<file path="config.mk">
export PLATFORM = asap7
export DESIGN_NAME = regset_wb_arbiter
export DESIGN_NICKNAME = d
export VERILOG_FILES = /design/src/rtl/regset_wb_arbiter.sv
export SDC_FILE = /design/constraint.sdc
export NUM_CORES = 1
export LEC_CHECK = 0
export ABC_AREA = 1
export BUFFER_PORTS_ARGS = -buffer_cell BUFx2_ASAP7_75t_R
export CORE_MARGIN = 0.75
export CORE_UTILIZATION = 25
export CORNER = BC
export DETAILED_ROUTE_END_ITERATION = 7
export PLACE_DENSITY = 0.5
export SLEW_MARGIN = 20
export SYNTH_ARGS = -nofsm -noshare
export SYNTH_HDL_FRONTEND = slang
export SYNTH_SLANG_ARGS = --single-unit
</file>
<file path="constraint.sdc">
# times in ps, capacitances in fF
create_clock -name CLK -period 255 [get_ports CLK]
set_input_delay 51 -clock CLK [delete_from_list [all_inputs] [get_ports CLK]]
set_output_delay 51 -clock CLK [all_outputs]
set_load 3 [all_outputs]
</file>
<file path="src/rtl/regset_wb_arbiter.sv">
// ============================================================================
// Module   : regset_wb_arbiter
// Purpose  : Round-robin ALU/LSU write-back arbiter with registered write
//            stage and pending-load scoreboard for read-hazard detection.
// Revision : 1.0
// ============================================================================
`default_nettype none

module regset_wb_arbiter #(
  parameter int XLEN = 32,
  parameter int AW   = 5
) (
  input  logic            CLK,
  input  logic            RES,
  input  logic            alu_valid,
  input  logic [AW-1:0]   alu_addr,
  input  logic [XLEN-1:0] alu_data,
  output logic            alu_ready,
  input  logic            lsu_valid,
  input  logic [AW-1:0]   lsu_addr,
  input  logic [XLEN-1:0] lsu_data,
  output logic            lsu_ready,
  input  logic            issue_valid,
  input  logic [AW-1:0]   issue_addr,
  input  logic [AW-1:0]   rd_addr0,
  input  logic [AW-1:0]   rd_addr1,
  output logic            hz0,
  output logic            hz1,
  output logic [XLEN-1:0] D,
  output logic [AW-1:0]   A_D,
  output logic            write_enable
);

  localparam int NREG = 2**AW;

  // Bit 0 exists only to allow direct indexing by address; it stays zero.
  logic [NREG-1:0] pending_q, pending_d;
  logic            last_q, last_d;
  logic [XLEN-1:0] d_q, d_d;
  logic [AW-1:0]   a_q, a_d;
  logic            we_q, we_d;

  logic alu_elig, lsu_elig, gnt_alu, gnt_lsu;

  always_comb begin
    alu_elig = alu_valid && !((alu_addr != '0) && pending_q[alu_addr]);
    lsu_elig = lsu_valid;
    // On contention the requester that did not win last time is served.
    gnt_alu  = alu_elig && (!lsu_elig || last_q);
    gnt_lsu  = lsu_elig && (!alu_elig || !last_q);
    alu_ready = gnt_alu && !RES;
    lsu_ready = gnt_lsu && !RES;
  end

  always_comb begin
    d_d       = d_q;
    a_d       = a_q;
    we_d      = 1'b0;
    last_d    = last_q;
    pending_d = pending_q;
    if (alu_ready) begin
      d_d    = alu_data;
      a_d    = alu_addr;
      we_d   = (alu_addr != '0);
      last_d = 1'b0;
    end else if (lsu_ready) begin
      d_d    = lsu_data;
      a_d    = lsu_addr;
      we_d   = (lsu_addr != '0);
      last_d = 1'b1;
    end
    if (lsu_ready && (lsu_addr != '0))
      pending_d[lsu_addr] = 1'b0;
    // A newly issued load supersedes a completing one to the same register.
    if (issue_valid && (issue_addr != '0))
      pending_d[issue_addr] = 1'b1;
    pending_d[0] = 1'b0;
  end

  always_ff @(posedge CLK) begin
    if (RES) begin
      pending_q <= '0;
      last_q    <= 1'b1;
      d_q       <= '0;
      a_q       <= '0;
      we_q      <= 1'b0;
    end else begin
      pending_q <= pending_d;
      last_q    <= last_d;
      d_q       <= d_d;
      a_q       <= a_d;
      we_q      <= we_d;
    end
  end

  // The register set reads asynchronously, so an in-flight write is a hazard.
  always_comb begin
    hz0 = (rd_addr0 != '0) && (pending_q[rd_addr0] || (we_q && (a_q == rd_addr0)));
    hz1 = (rd_addr1 != '0) && (pending_q[rd_addr1] || (we_q && (a_q == rd_addr1)));
  end

  assign D            = d_q;
  assign A_D          = a_q;
  assign write_enable = we_q;

endmodule

`default_nettype wire

</file>
# After elaboration in Yosys (flattened, before gate mapping)
# Index checks and enable logic that the tools add are counted.
# Widths: inputs -> output; s select.
dict set report totals {
  elab_cells 67
  inputBits 94
  reg_bits 71
  output_inout_bits 42
}
dict set report op_classes {
  muxes 20
  magnitude_cmp 7
  reduce_logical 29
  bitwise 3
  eq_ne 2
}
# cell count
set ops {}
lappend ops {{$mux 32} 4}
lappend ops {{$and 32x32->32} 1}
lappend ops {{$not 32->32} 1}
lappend ops {{$or 32x32->32} 1}
lappend ops {{$lt 5x6->1 const B} 5}
lappend ops {{$reduce_bool 5->1} 5}
lappend ops {{$bmux 1 s5} 3}
lappend ops {{$logic_and 1x1->1} 14}
lappend ops {{$demux 1 s5} 2}
lappend ops {{$eq 5x5->1} 2}
lappend ops {{$ge 5x1->1 const B} 2}
lappend ops {{$mux 5} 2}
lappend ops {{$mux 1} 9}
lappend ops {{$logic_not 1->1} 5}
lappend ops {{$logic_or 1x1->1} 4}
lappend ops {{$reduce_bool 2->1} 1}

# Logic depth before layout (Yosys ltp)
# Gate-level depths: netlist of run 1.
dict set report depth {
  ltp_word 13
  mapped_depth 16
  mapped_depth_nobuf 13
}

# Least setup slack after synthesis of run 1
# Ideal clock, no wire load.
dict set report synth_path {
  path_kind {in2reg}
  start {input port alu_addr[0]}
  end {register a_q[3] (netlist: A_D[3])}
  required_time_ps 239.8
  path_stages 16
  setup_time_ps 15.2
  arrival_time_ps 260.1
  path_slack_ps -20.4
  n_path_buf 3
  cell_sequence {BUFx6f INVx5 BUFx12f AOI21x1 AOI21x1 NAND2x1 NAND2x1 NAND2x1 AOI21x1 NAND3x2 NAND2x2 NAND2x2 INVx8 BUFx12f NOR2x2 NOR2x2}
}
dict set report synth_via {
  elab_chain_len 10
  word_cells_on_any_way 14
}
# item line
set synth_rtl {}
lappend synth_rtl {{from (decl)} 16} ;# input logic [AW-1:0] alu_addr,
lappend synth_rtl {{$bmux 1 s5} 46} ;# alu_elig = alu_valid && !((alu_addr != '0) && pending_q[alu_addr]);
lappend synth_rtl {{$mux 1 (implied by the code)} 46}
lappend synth_rtl {{$logic_and 1x1->1 (*)} 46}
lappend synth_rtl {{$logic_not 1->1 (*)} 46}
lappend synth_rtl {{$logic_and 1x1->1 (*)} 46}
lappend synth_rtl {{$logic_not 1->1} 50} ;# gnt_lsu = lsu_elig && (!alu_elig || !last_q);
lappend synth_rtl {{$logic_or 1x1->1} 50}
lappend synth_rtl {{$logic_and 1x1->1} 50}
lappend synth_rtl {{$logic_and 1x1->1} 52} ;# lsu_ready = gnt_lsu && !RES;
lappend synth_rtl {{$reduce_bool 2->1 (no line)} --}
lappend synth_rtl {{to (signal assigned)} 85} ;# a_q <= '0;
lappend synth_rtl {{to (signal assigned)} 91} ;# a_q <= a_d;
lappend synth_rtl {{to (decl)} 40} ;# logic [AW-1:0] a_q, a_d;
# Mark *: on every way between the ends. The rest lies on a longest branch, timed or not. The select of a mux whose other input is x is not followed.
# A chain may end at the register's enable or synchronous reset.

# Worst setup path after layout of run 1
dict set report layout_path {
  start {input port alu_addr[0]}
  end {output port alu_ready}
}
dict set report layout_via {
  elab_chain_len 7
  word_cells_on_any_way 8
}
# item line
set layout_rtl {}
lappend layout_rtl {{$bmux 1 s5} 46}
lappend layout_rtl {{$mux 1 (implied by the code)} 46}
lappend layout_rtl {{$logic_and 1x1->1 (*)} 46}
lappend layout_rtl {{$logic_not 1->1 (*)} 46}
lappend layout_rtl {{$logic_and 1x1->1 (*)} 46}
lappend layout_rtl {{$logic_and 1x1->1 (*)} 49} ;# gnt_alu = alu_elig && (!lsu_elig || last_q);
lappend layout_rtl {{$logic_and 1x1->1 (*)} 51} ;# alu_ready = gnt_alu && !RES;
lappend layout_rtl {{to (decl)} 18} ;# output logic alu_ready,
# Marks and branches as above.

==> out/qor.txt, run 1 <==
Placed inst area -> 104 sq um
GRT Residual Overflow -> 0
FF-to-FF Start -> pending_q[5]$_SDFF_PP0_
TritonCTS Sinks -> 70
Vias in the first global route -> 6,739
Vias -> 7,076
Ant diodes -> 0
Seq/Total Area, Yosys -> 0.235
Nets@finish -> 1,038
Least-Margin Pin Slew -> 153 ps
Post-synth cell types -> 33
Crit path required time -> 204 ps
Final Setup Violations -> 20
Maximum VDD drop -> 2.73 mV
CTS Buffer Depth -> 2
Clock root cell -> BUFx4
Static Leak -> 68.0 nW
Mapped Area -> 86.8 sq um
Share of cells above drive strength 1 -> 0.378
Critical path origin -> alu_addr[0]
Clock latency on the worst-skew pair -> 48 ps
H-tree levels -> 3
Run status -> complete, but fails checks
CP Data Arrival Time -> 221 ps
Final WL -> 2340 microns
Placer congestion estimate -> 0.538
Crit path kind -> in -> out
Total core area -> 342 sq um
Min Clock Period, post-route -> 272 ps
Dominant synthesized flop cell -> DFFHQNx1
Post-Syn Nets -> 845
Final setup margin -> -17.5 ps
Fin crit share -> 1.07
RSZ-0062 raised after global routing -> yes
Clock Skew -> 2.49 ps
Maxcap violations -> 0
Die Y -> 20.1 microns
Hold Worst Slack -> 27.0 ps
Worst R2R Path Depth -> 15
Hold Buf Count CTS -> 0
Tot GR Track Use -> 0.0695
Min-delay worst type -> in -> reg
Worst Setup End Kind -> output port
Register Area -> 20.4 sq um
DP Worst Slack -> -36.3 ps
Port bufs -> 135
Hpwl dp -> 1890 microns
CTS tree -> done
Total I/O pin count -> 136
Crit-path max FO -> 12
1st-iter DRT viols -> 138
DR vias/cell -> 6.53
Fill count -> 1,748
Crit path to -> alu_ready
Async SR Flop Fraction -> 0
TritonRoute pass-1 iters -> 4
Post-route cell area -> 109 sq um
Reg2reg setup slack -> 2 ps
PwrDens -> 12,000 mW/mm^2
Die ar. -> 405 sq um
Drt wl/cell -> 2.16 microns
Yosys warning count -> 1
CTS clk-pin slew, worst paths -> 18 ps
Post-route ant nets -> 0
Post-Synthesis Cells -> 751
RR Endpoint -> D[18]$_SDFFE_PP0P_
Number of core rows -> 68
Final Hold Viols -> 0
Slew Viols, Final -> 0
Setup crit start kind -> input pin
Largest net degree at the start of global routing -> 37
Max frequency -> 3670 MHz
First-pass GRT wire length -> 3530 microns
Register bit total from synthesis -> 70
Die Wd -> 20.1 microns
Total CTS buffers -> 9
Mean area per synthesized cell -> 0.116 sq um
Area of the multi-input gates -> 55.2 sq um
Initial core utilization -> 0.254
Slew HR -> 0.522
Post-route DRC violation count -> 0
Area growth, synth to finish -> 26.1%
Failing checks -> setup timing
cells in the final DEF, fill, tap and decap left out, types with 3 or more instances in the layout:
master      n
NOR2x1     37
NAND2x2     3
AOI22x1     6
BUFx3      75
OAI21x1   118
DFFHQNx1   70
BUFx6f     16
NOR2x2     61
BUFx12      3
BUFx12f    11
NAND2x1    76
INVx2       6
AOI21x1    54
AND3x1      6
AO221x1    10
AO21x1     17
OAI22x1     3
INVx1     135
OR5x1      47
BUFx2     131
OA21x2     23
AND2x2      5
BUFx4       9
OA211x2     4
AND5x1      3
layout make-up:
| class | instances | share of cell area |
|---|---|---|
| clock buffer | 12 | 0.0148 |
| tap | 136 | 0.0362 |
| inverter | 143 | 0.0595 |
| clock inverter | 3 | 0.00266 |
| timing repair buffer | 234 | 0.196 |
| sequential | 70 | 0.186 |
| multi-input combinational | 486 | 0.504 |
per-stage QoR:
stage	setup TNS, ps	total power [mW]	util	instances
final	-77.1	1.32	0.320	1084
after global routing	-188	1.36	0.320	1084
after CTS	-57.5	1.29	0.312	1072
after detailed placement	-1754	0.958	0.303	1047
after global placement	-1682	0.958	0.303	1047
after floorplan	-520	0.833	-	751
logic make-up after synthesis:
family / count (synthesis) / synth area share
AOI/OAI and AO/OA: 239 / 0.319
xor gates and xnor gates: 2 / 0.00369
buffers and inverters: 195 / 0.129
DFF: 70 / 0.235
and+or+nand+nor: 245 / 0.313
power breakdown:
group	switching (mW)	internal [mW]	total, mW	leakage [nW]
sequential	0.0114	0.451	0.462	11.4
combinational	0.297	0.218	0.516	55.0
clock	0.167	0.172	0.339	1.60
total	0.476	0.841	1.32	68.0
how the worst min path moves through the flow:
stage                         from                  end  slack, ps  depth (start not counted)
2_1_floorplan  last_q$_SDFFE_PP1P_  last_q$_SDFFE_PP1P_         35                          1
4_1_cts               alu_data[19]   D[19]$_SDFFE_PP0P_         24                          5
6_report              alu_data[23]   D[23]$_SDFFE_PP0P_         27                          5
3_5_place_dp   last_q$_SDFFE_PP1P_  last_q$_SDFFE_PP1P_         36                          1
5_1_grt               alu_data[19]   D[19]$_SDFFE_PP0P_         23                          5
3_3_place_gp   last_q$_SDFFE_PP1P_  last_q$_SDFFE_PP1P_         36                          1
worst max-delay path, stage by stage:
cell,delay (ps)
BUFx2,18
BUFx6f,19
AOI21x1,15
OAI21x1,10
NAND2x1,11
NAND2x1,8
NAND2x1,12
AOI21x1,14
BUFx3,20
NAND3x2,13
INVx2,8
BUFx6f,14
metal layers:
metal,share of wire,up-vias,wire (microns),track usage
M5,0.052,0,121,0.0252
M3,0.46,339,1080,0.133
M7,0,-,0,0
M2,0.41,3737,957,0.161
M1,-,2887,-,-
M4,0.076,113,179,0.0201
M6,0,0,0,0
Yosys cell counts, types with 3 or more instances:
library cell    n  area, sq um
AND2x2          5        0.437
AND3x1          6        0.525
AND5x1          3        0.350
AO21x1         17         1.49
AO221x1        10         1.46
AOI21x1        54         6.30
AOI22x1         6        0.875
BUFx12f         4         1.05
BUFx2          39         2.84
BUFx3           7        0.612
DFFHQNx1       70         20.4
INVx1         140         6.12
NAND2x1        76         6.65
NAND2x2         3        0.437
NOR2x1         37         3.24
NOR2x2         61         8.89
OA211x2         4        0.467
OA21x2         23         2.35
OAI21x1       118         13.8
OAI22x1         3        0.437
OR5x1          47         5.48
what timing repair did:
item | CTS | global route
pin swaps | 15 | 15
resized for setup | 10 | 22
cloned | 0 | 3
setup buffers | 12 | 10
endpoints found under the setup margin | 4 | 40
flip-flops by register name (all words and copies together) (netlist names):
| signal | flops |
|---|---|
| D | 32 |
| last_q | 1 |
| pending_q | 31 |
| A_D | 5 |
| write_enable | 1 |
Power figures use the tool's default switching activity.
==> run 2, diff against run 1 <==
--- a/config.mk
+++ b/config.mk
@@ -7,11 +7,13 @@
 export LEC_CHECK = 0
 export ABC_AREA = 1
 export BUFFER_PORTS_ARGS = -buffer_cell BUFx2_ASAP7_75t_R
+export CELL_PAD_IN_SITES_DETAIL_PLACEMENT = 1
+export CELL_PAD_IN_SITES_GLOBAL_PLACEMENT = 2
 export CORE_MARGIN = 0.75
 export CORE_UTILIZATION = 25
 export CORNER = BC
 export DETAILED_ROUTE_END_ITERATION = 7
-export PLACE_DENSITY = 0.5
+export PLACE_DENSITY = 0.69
 export SLEW_MARGIN = 20
 export SYNTH_ARGS = -nofsm -noshare
 export SYNTH_HDL_FRONTEND = slang
==> constraint.sdc (replaced) <==
# times in ps, capacitances in fF
create_clock -name CLK -period 255 [get_ports CLK]
set_input_delay 25.5 -clock CLK [delete_from_list [all_inputs] [get_ports CLK]]
set_output_delay 25.5 -clock CLK [all_outputs]
set_load 3 [all_outputs]
==> out/qor.txt, run 2 (synthesized netlist as in run 1, its figures left out) <==
Total CTS buffers -> 9 (unchanged)
Hpwl dp -> 1930 microns (+2.0%)
Initial core utilization -> 0.254 (unchanged)
CTS clk-pin slew, worst paths -> 21 ps (+2 ps)
Min-delay worst type -> in -> reg
Crit path kind -> reg -> out
TritonCTS Sinks -> 70 (unchanged)
CP Data Arrival Time -> 225 ps (+4 ps)
TritonRoute pass-1 iters -> 4 (unchanged)
Vias -> 7,087 (+0.16%)
H-tree levels -> 3 (unchanged)
FF-to-FF Start -> pending_q[18]$_SDFF_PP0_
First-pass GRT wire length -> 3710 microns (+5.0%)
Fill count -> 2,028 (+16%)
Nets@finish -> 1,008 (-2.9%)
Routed wl M3 -> 1130 microns (+4.6%)
Max frequency -> 3990 MHz (+8.7%)
Drt wl/cell -> 2.30 microns (+6.7%)
Setup crit start kind -> flip-flop
Total core area -> 342 sq um (unchanged)
PwrDens -> 12,600 mW/mm^2 (+4.7%)
Die Wd -> 20.1 microns (unchanged)
Min Clock Period, post-route -> 251 ps (-21.7 ps)
DR vias/cell -> 6.72 (+3.0%)
WL M4 -> 166 microns (-7.3%)
Tot GR Track Use -> 0.0727 (+0.00319)
Maximum VDD drop -> 2.56 mV (-6.4%)
Port bufs -> 135 (unchanged)
Least-Margin Pin Slew -> 144 ps (-8.93 ps)
Clock root cell -> BUFx4
1st-iter DRT viols -> 113 (-18%)
CTS tree -> done
Commonest non-fill, non-tap cell in the layout -> BUFx2
Maxcap violations -> 0 (unchanged)
Largest net degree at the start of global routing -> 37 (unchanged)
Total I/O pin count -> 136 (unchanged)
Static Leak -> 62.8 nW (-7.5%)
Final Power -> 1.33 mW (+0.75%)
Crit path required time -> 230 ps (+26 ps)
Final Hold Viols -> 0 (unchanged)
Die ar. -> 405 sq um (unchanged)
Slew HR -> 0.550 (+0.0279)
M2 wire length -> 1020 microns (+6.6%)
Fin crit share -> 0.983 (-0.0853)
Crit-path max FO -> 3 (-9)
RSZ-0062 raised after global routing -> yes
Clock latency on the worst-skew pair -> 49 ps (about the same)
Die Y -> 20.1 microns (unchanged)
Final Setup Violations -> 0 (-100%)
Ant diodes -> 0 (unchanged)
Vias in the first global route -> 6,869 (+1.9%)
Post-route ant nets -> 0 (unchanged)
Hold Worst Slack -> 1.78 ps (-25.2 ps)
Worst Setup End Kind -> output port
Area growth, synth to finish -> 21.2%
Worst hold start -> alu_data[2]
Final WL -> 2430 microns (+3.7%)
Number of flip-flops in the largest register -> 32 (unchanged)
Run status -> complete, no violations
Most frequent cells in the layout -> BUFx2 (148), INVx1 (135), OAI21x1 (118), NAND2x1 (76), DFFHQNx1 (70)
Share of cells above drive strength 1 -> 0.356 (-0.0214)
Clock Skew -> 4.31 ps (+1.82 ps)
Critical path origin -> pending_q[6]$_SDFF_PP0_
CTS Buffer Depth -> 2 (unchanged)
Number of core rows -> 68 (unchanged)
Post-route DRC violation count -> 0 (unchanged)
GRT Residual Overflow -> 0 (unchanged)
Slew Viols, Final -> 0 (unchanged)
Placer congestion estimate -> 0.552 (+2.6%)
## run 2: cell count changes in the layout (fill, tap and decap cells not counted)
cell,delta
BUFx2,+17
BUFx6f,-4
BUFx3,-35
INVx5,+2
AO22x1,+1
INVx6,-2
INVx3,-1
BUFx24,+1
AO22x2,-1
BUFx12f,-8
## run 2: worst paths after layout
check                   endpoint  depth (start not counted)  slack [ps]
max                          hz1                          9           4
min            D[2]$_SDFFE_PP0P_                          5           2
max reg2reg  A_D[2]$_SDFFE_PP0P_                         14           6
min reg2reg  last_q$_SDFFE_PP1P_                          1          36
## run 2: layout make-up
type	instances	area [sq um]	share of cell area
Multi-Input combinational cell	486	55.2	0.524
Sequential cell	70	20.4	0.194
Timing Repair Buffer	204	16.9	0.161
Inverter	143	6.50	0.0618
Tap cell	136	3.97	0.0377
Clock buffer	13	2.06	0.0195
Clock inverter	2	0.204	0.00194
## run 2: repair_timing
action / in CTS / in global routing
gates resized for setup: 3 / 9
gates cloned: 0 / 1
endpoints found under the setup margin: 2 / 40
endpoints found under the hold margin: 13 / 2
setup buffers: 6 / 4
hold buffers: 13 / 2
pin swaps: 5 / 9
## run 2: per-layer routing
layer,global-route usage,share of wire
M4,0.0204,0.068
M2,0.172,0.42
M5,0.0222,0.045
M6,0,0
M7,0,0
M3,0.140,0.47
## run 2: where the power goes
| part | switching (mW) | internal (mW) |
|---|---|---|
| registers | 0.0113 | 0.450 |
| clock network | 0.168 | 0.221 |
| logic | 0.290 | 0.185 |
## run 2: through the flow
stage	std cells	setup TNS (ps)	setup WS, ps	utilization	cell area (sq um)
floorplan	751	0	5.15	-	86.8
global placement	1014	-81.0	-3.71	0.294	100
detailed placement	1014	-148	-5.88	0.294	100
CTS	1047	-3.72	-3.72	0.305	104
global route	1054	-63.9	-4.35	0.308	105
finish	1054	0	4.26	0.308	105
## run 2: worst max-delay path: stages (launching register included)
cell	delay, ps
DFFHQNx1	44
INVx1	17
OA21x2	20
OA21x2	12
AO221x1	23
AOI21x1	12
OAI21x1	10
AOI21x1	11
AOI21x1	9
BUFx2	18
==> run 3, diff against run 2 <==
--- a/config.mk
+++ b/config.mk
@@ -13,7 +13,8 @@
 export CORE_UTILIZATION = 25
 export CORNER = BC
 export DETAILED_ROUTE_END_ITERATION = 7
-export PLACE_DENSITY = 0.69
+export PLACE_DENSITY_LB_ADDON = 0.12
+export SKIP_CTS_REPAIR_TIMING = 1
 export SLEW_MARGIN = 20
 export SYNTH_ARGS = -nofsm -noshare
 export SYNTH_HDL_FRONTEND = slang
==> out/qor.txt, run 3 (synthesized netlist as in run 1, its figures left out) <==
Run status -> complete, no violations
Number of core rows -> 68 (unchanged)
H-tree levels -> 3 (unchanged)
Tot GR Track Use -> 0.0790 (+0.00634)
Final setup margin -> 0.298 ps (-3.96 ps)
Slew HR -> 0.540 (-0.0102)
DP Worst Slack -> -5.97 ps (-0.0908 ps)
Clock root cell -> BUFx4
Worst Setup End Kind -> flip-flop
Final Instance Count excl. Fillers -> 1,096 (+4.0%)
CTS Buffer Depth -> 2 (unchanged)
Fill count -> 2,043 (+0.74%)
Hpwl dp -> 2110 microns (+9.4%)
Largest net degree at the start of global routing -> 37 (unchanged)
Area growth, synth to finish -> 25.7%
Die ar. -> 405 sq um (unchanged)
Clock latency on the worst-skew pair -> 50 ps (about the same)
Fin crit share -> 0.999 (+0.0155)
Commonest non-fill, non-tap cell in the layout -> BUFx2
Placer congestion estimate -> 0.542 (-1.7%)
Vias -> 7,381 (+4.1%)
Die Wd -> 20.1 microns (unchanged)
Number of flip-flops in the largest register -> 32 (unchanged)
Placed cells -> 1,027 (+1.3%)
Max frequency -> 3930 MHz (-1.6%)
Cell Chain, Critical Path -> OR3x1, AOI21x1, NOR2x1, NAND2x1, AOI21x1, BUFx3, NAND3x2, BUFx3, BUFx10, NAND2x1, OAI21x1, NOR2x2, NOR2x2
Total core area -> 342 sq um (unchanged)
Maxcap violations -> 0 (unchanged)
Setup TNS -> 0 ps (unchanged)
Post-route DRC violation count -> 0 (unchanged)
TritonCTS Sinks -> 70 (unchanged)
Hold depth -> 5 (unchanged)
Drt wl/cell -> 2.41 microns (+4.7%)
PwrDens -> 12,700 mW/mm^2 (+0.93%)
CTS tree -> done
Total I/O pin count -> 136 (unchanged)
1st-iter DRT viols -> 117 (+3.5%)
CP Data Arrival Time -> 297 ps (+72 ps)
First-pass GRT wire length -> 3930 microns (+6.1%)
Crit-path max FO -> 26 (+23)
Worst R2R Path Depth -> 13 (-1)
TritonRoute pass-1 iters -> 4 (unchanged)
Hold Worst Slack -> 2.77 ps (+0.981 ps)
GRT Residual Overflow -> 0 (unchanged)
M2 wire length -> 1130 microns (+10%)
Least-Margin Pin Slew -> 147 ps (+3.28 ps)
Crit path required time -> 297 ps (+68 ps)
DR vias/cell -> 6.73 (+0.16%)
Share of cells above drive strength 1 -> 0.385 (+0.0292)
WL M4 -> 170 microns (+2.4%)
Routed wl M3 -> 1230 microns (+8.7%)
Crit path largest cell delay -> 43 ps (about the same)
Nets@finish -> 1,049 (+4.1%)
CTS clk-pin slew, worst paths -> 18 ps (-2 ps)
Clock Skew -> 3.72 ps (-0.587 ps)
Post-route ant nets -> 0 (unchanged)
RSZ-0062 raised after global routing -> yes
Ant diodes -> 0 (unchanged)
Maximum VDD drop -> 2.99 mV (+17%)
Total CTS buffers -> 9 (unchanged)
Final Setup Violations -> 0 (unchanged)
Min Clock Period, post-route -> 255 ps (+3.96 ps)
Min-delay worst type -> in -> reg
Crit path kind -> reg -> reg
Critical-path top delay cell -> DFFHQNx1
Setup crit start kind -> flip-flop
Static Leak -> 66.5 nW (+5.8%)
Slew Viols, Final -> 0 (unchanged)
Reg2reg setup slack -> 0.3 ps (-5 ps)
Final Hold Viols -> 0 (unchanged)
Vias in the first global route -> 7,048 (+2.6%)
Most frequent cells in the layout -> BUFx2 (171), INVx1 (135), OAI21x1 (118), NAND2x1 (76), DFFHQNx1 (70)
Final WL -> 2640 microns (+8.9%)
Port bufs -> 135 (unchanged)
Initial core utilization -> 0.254 (unchanged)
Die Y -> 20.1 microns (unchanged)
==> run 3: cell count changes in the layout (fill, tap and decap cells not counted), moves of 2 or more <==
cell / delta
BUFx2: +23
BUFx3: +13
BUFx6f: +6
BUFx12: -3
BUFx10: +2
BUFx12f: -2
BUFx24: +2
INVx3: +2
INVx5: -2
==> run 3: layer usage <==
| layer | vias to the layer above | share of wire | global-route usage |
|---|---|---|---|
| M5 | 2 | 0.043 | 0.0278 |
| M2 | 4013 | 0.43 | 0.186 |
| M4 | 101 | 0.064 | 0.0189 |
| M7 | - | 0 | 0 |
| M3 | 355 | 0.47 | 0.153 |
| M6 | 0 | 0 | 0 |
| M1 | 2910 | - | - |
==> run 3: cell type report <==
cell class / count / area (sq um) / share of cell area
timing repair buffer: 245 / 20.4 / 0.187
tap: 136 / 3.97 / 0.0363
clock inverter: 2 / 0.146 / 0.00134
sequential: 70 / 20.4 / 0.187
multi-input combinational: 486 / 55.2 / 0.506
clock buffer: 14 / 2.42 / 0.0222
inverter: 143 / 6.53 / 0.0599
==> run 3: where the power goes <==
group | total (mW) | internal, mW | switching (mW)
Combinational | 0.497 | 0.200 | 0.296
Clock | 0.428 | 0.258 | 0.170
Sequential | 0.462 | 0.450 | 0.0116
Total | 1.39 | 0.909 | 0.478
==> run 3: path summary, 6_finish.rpt <==
path                           start                  end
min                     lsu_data[18]   D[18]$_SDFFE_PP0P_
max reg2reg  pending_q[1]$_SDFF_PP0_   D[27]$_SDFFE_PP0P_
max          pending_q[1]$_SDFF_PP0_   D[27]$_SDFFE_PP0P_
min reg2reg      last_q$_SDFFE_PP1P_  last_q$_SDFFE_PP1P_
==> run 3: per-stage QoR <==
step | instance area (sq um) | power [mW] | utilization
after floorplan | 86.8 | 0.832 | -
after global placement | 102 | 0.947 | 0.297
after detailed placement | 102 | 0.952 | 0.297
after CTS | 104 | 1.37 | 0.305
after global routing | 109 | 1.44 | 0.319
final | 109 | 1.39 | 0.319
==> run 3: worst max-delay path, delay by kind of cell, from the launching register on <==
family	cells	cell delay, ps
and+or+nand+nor	7	97
buffers and inverters	3	54
DFF	1	43
AOI/OAI and AO/OA	3	35
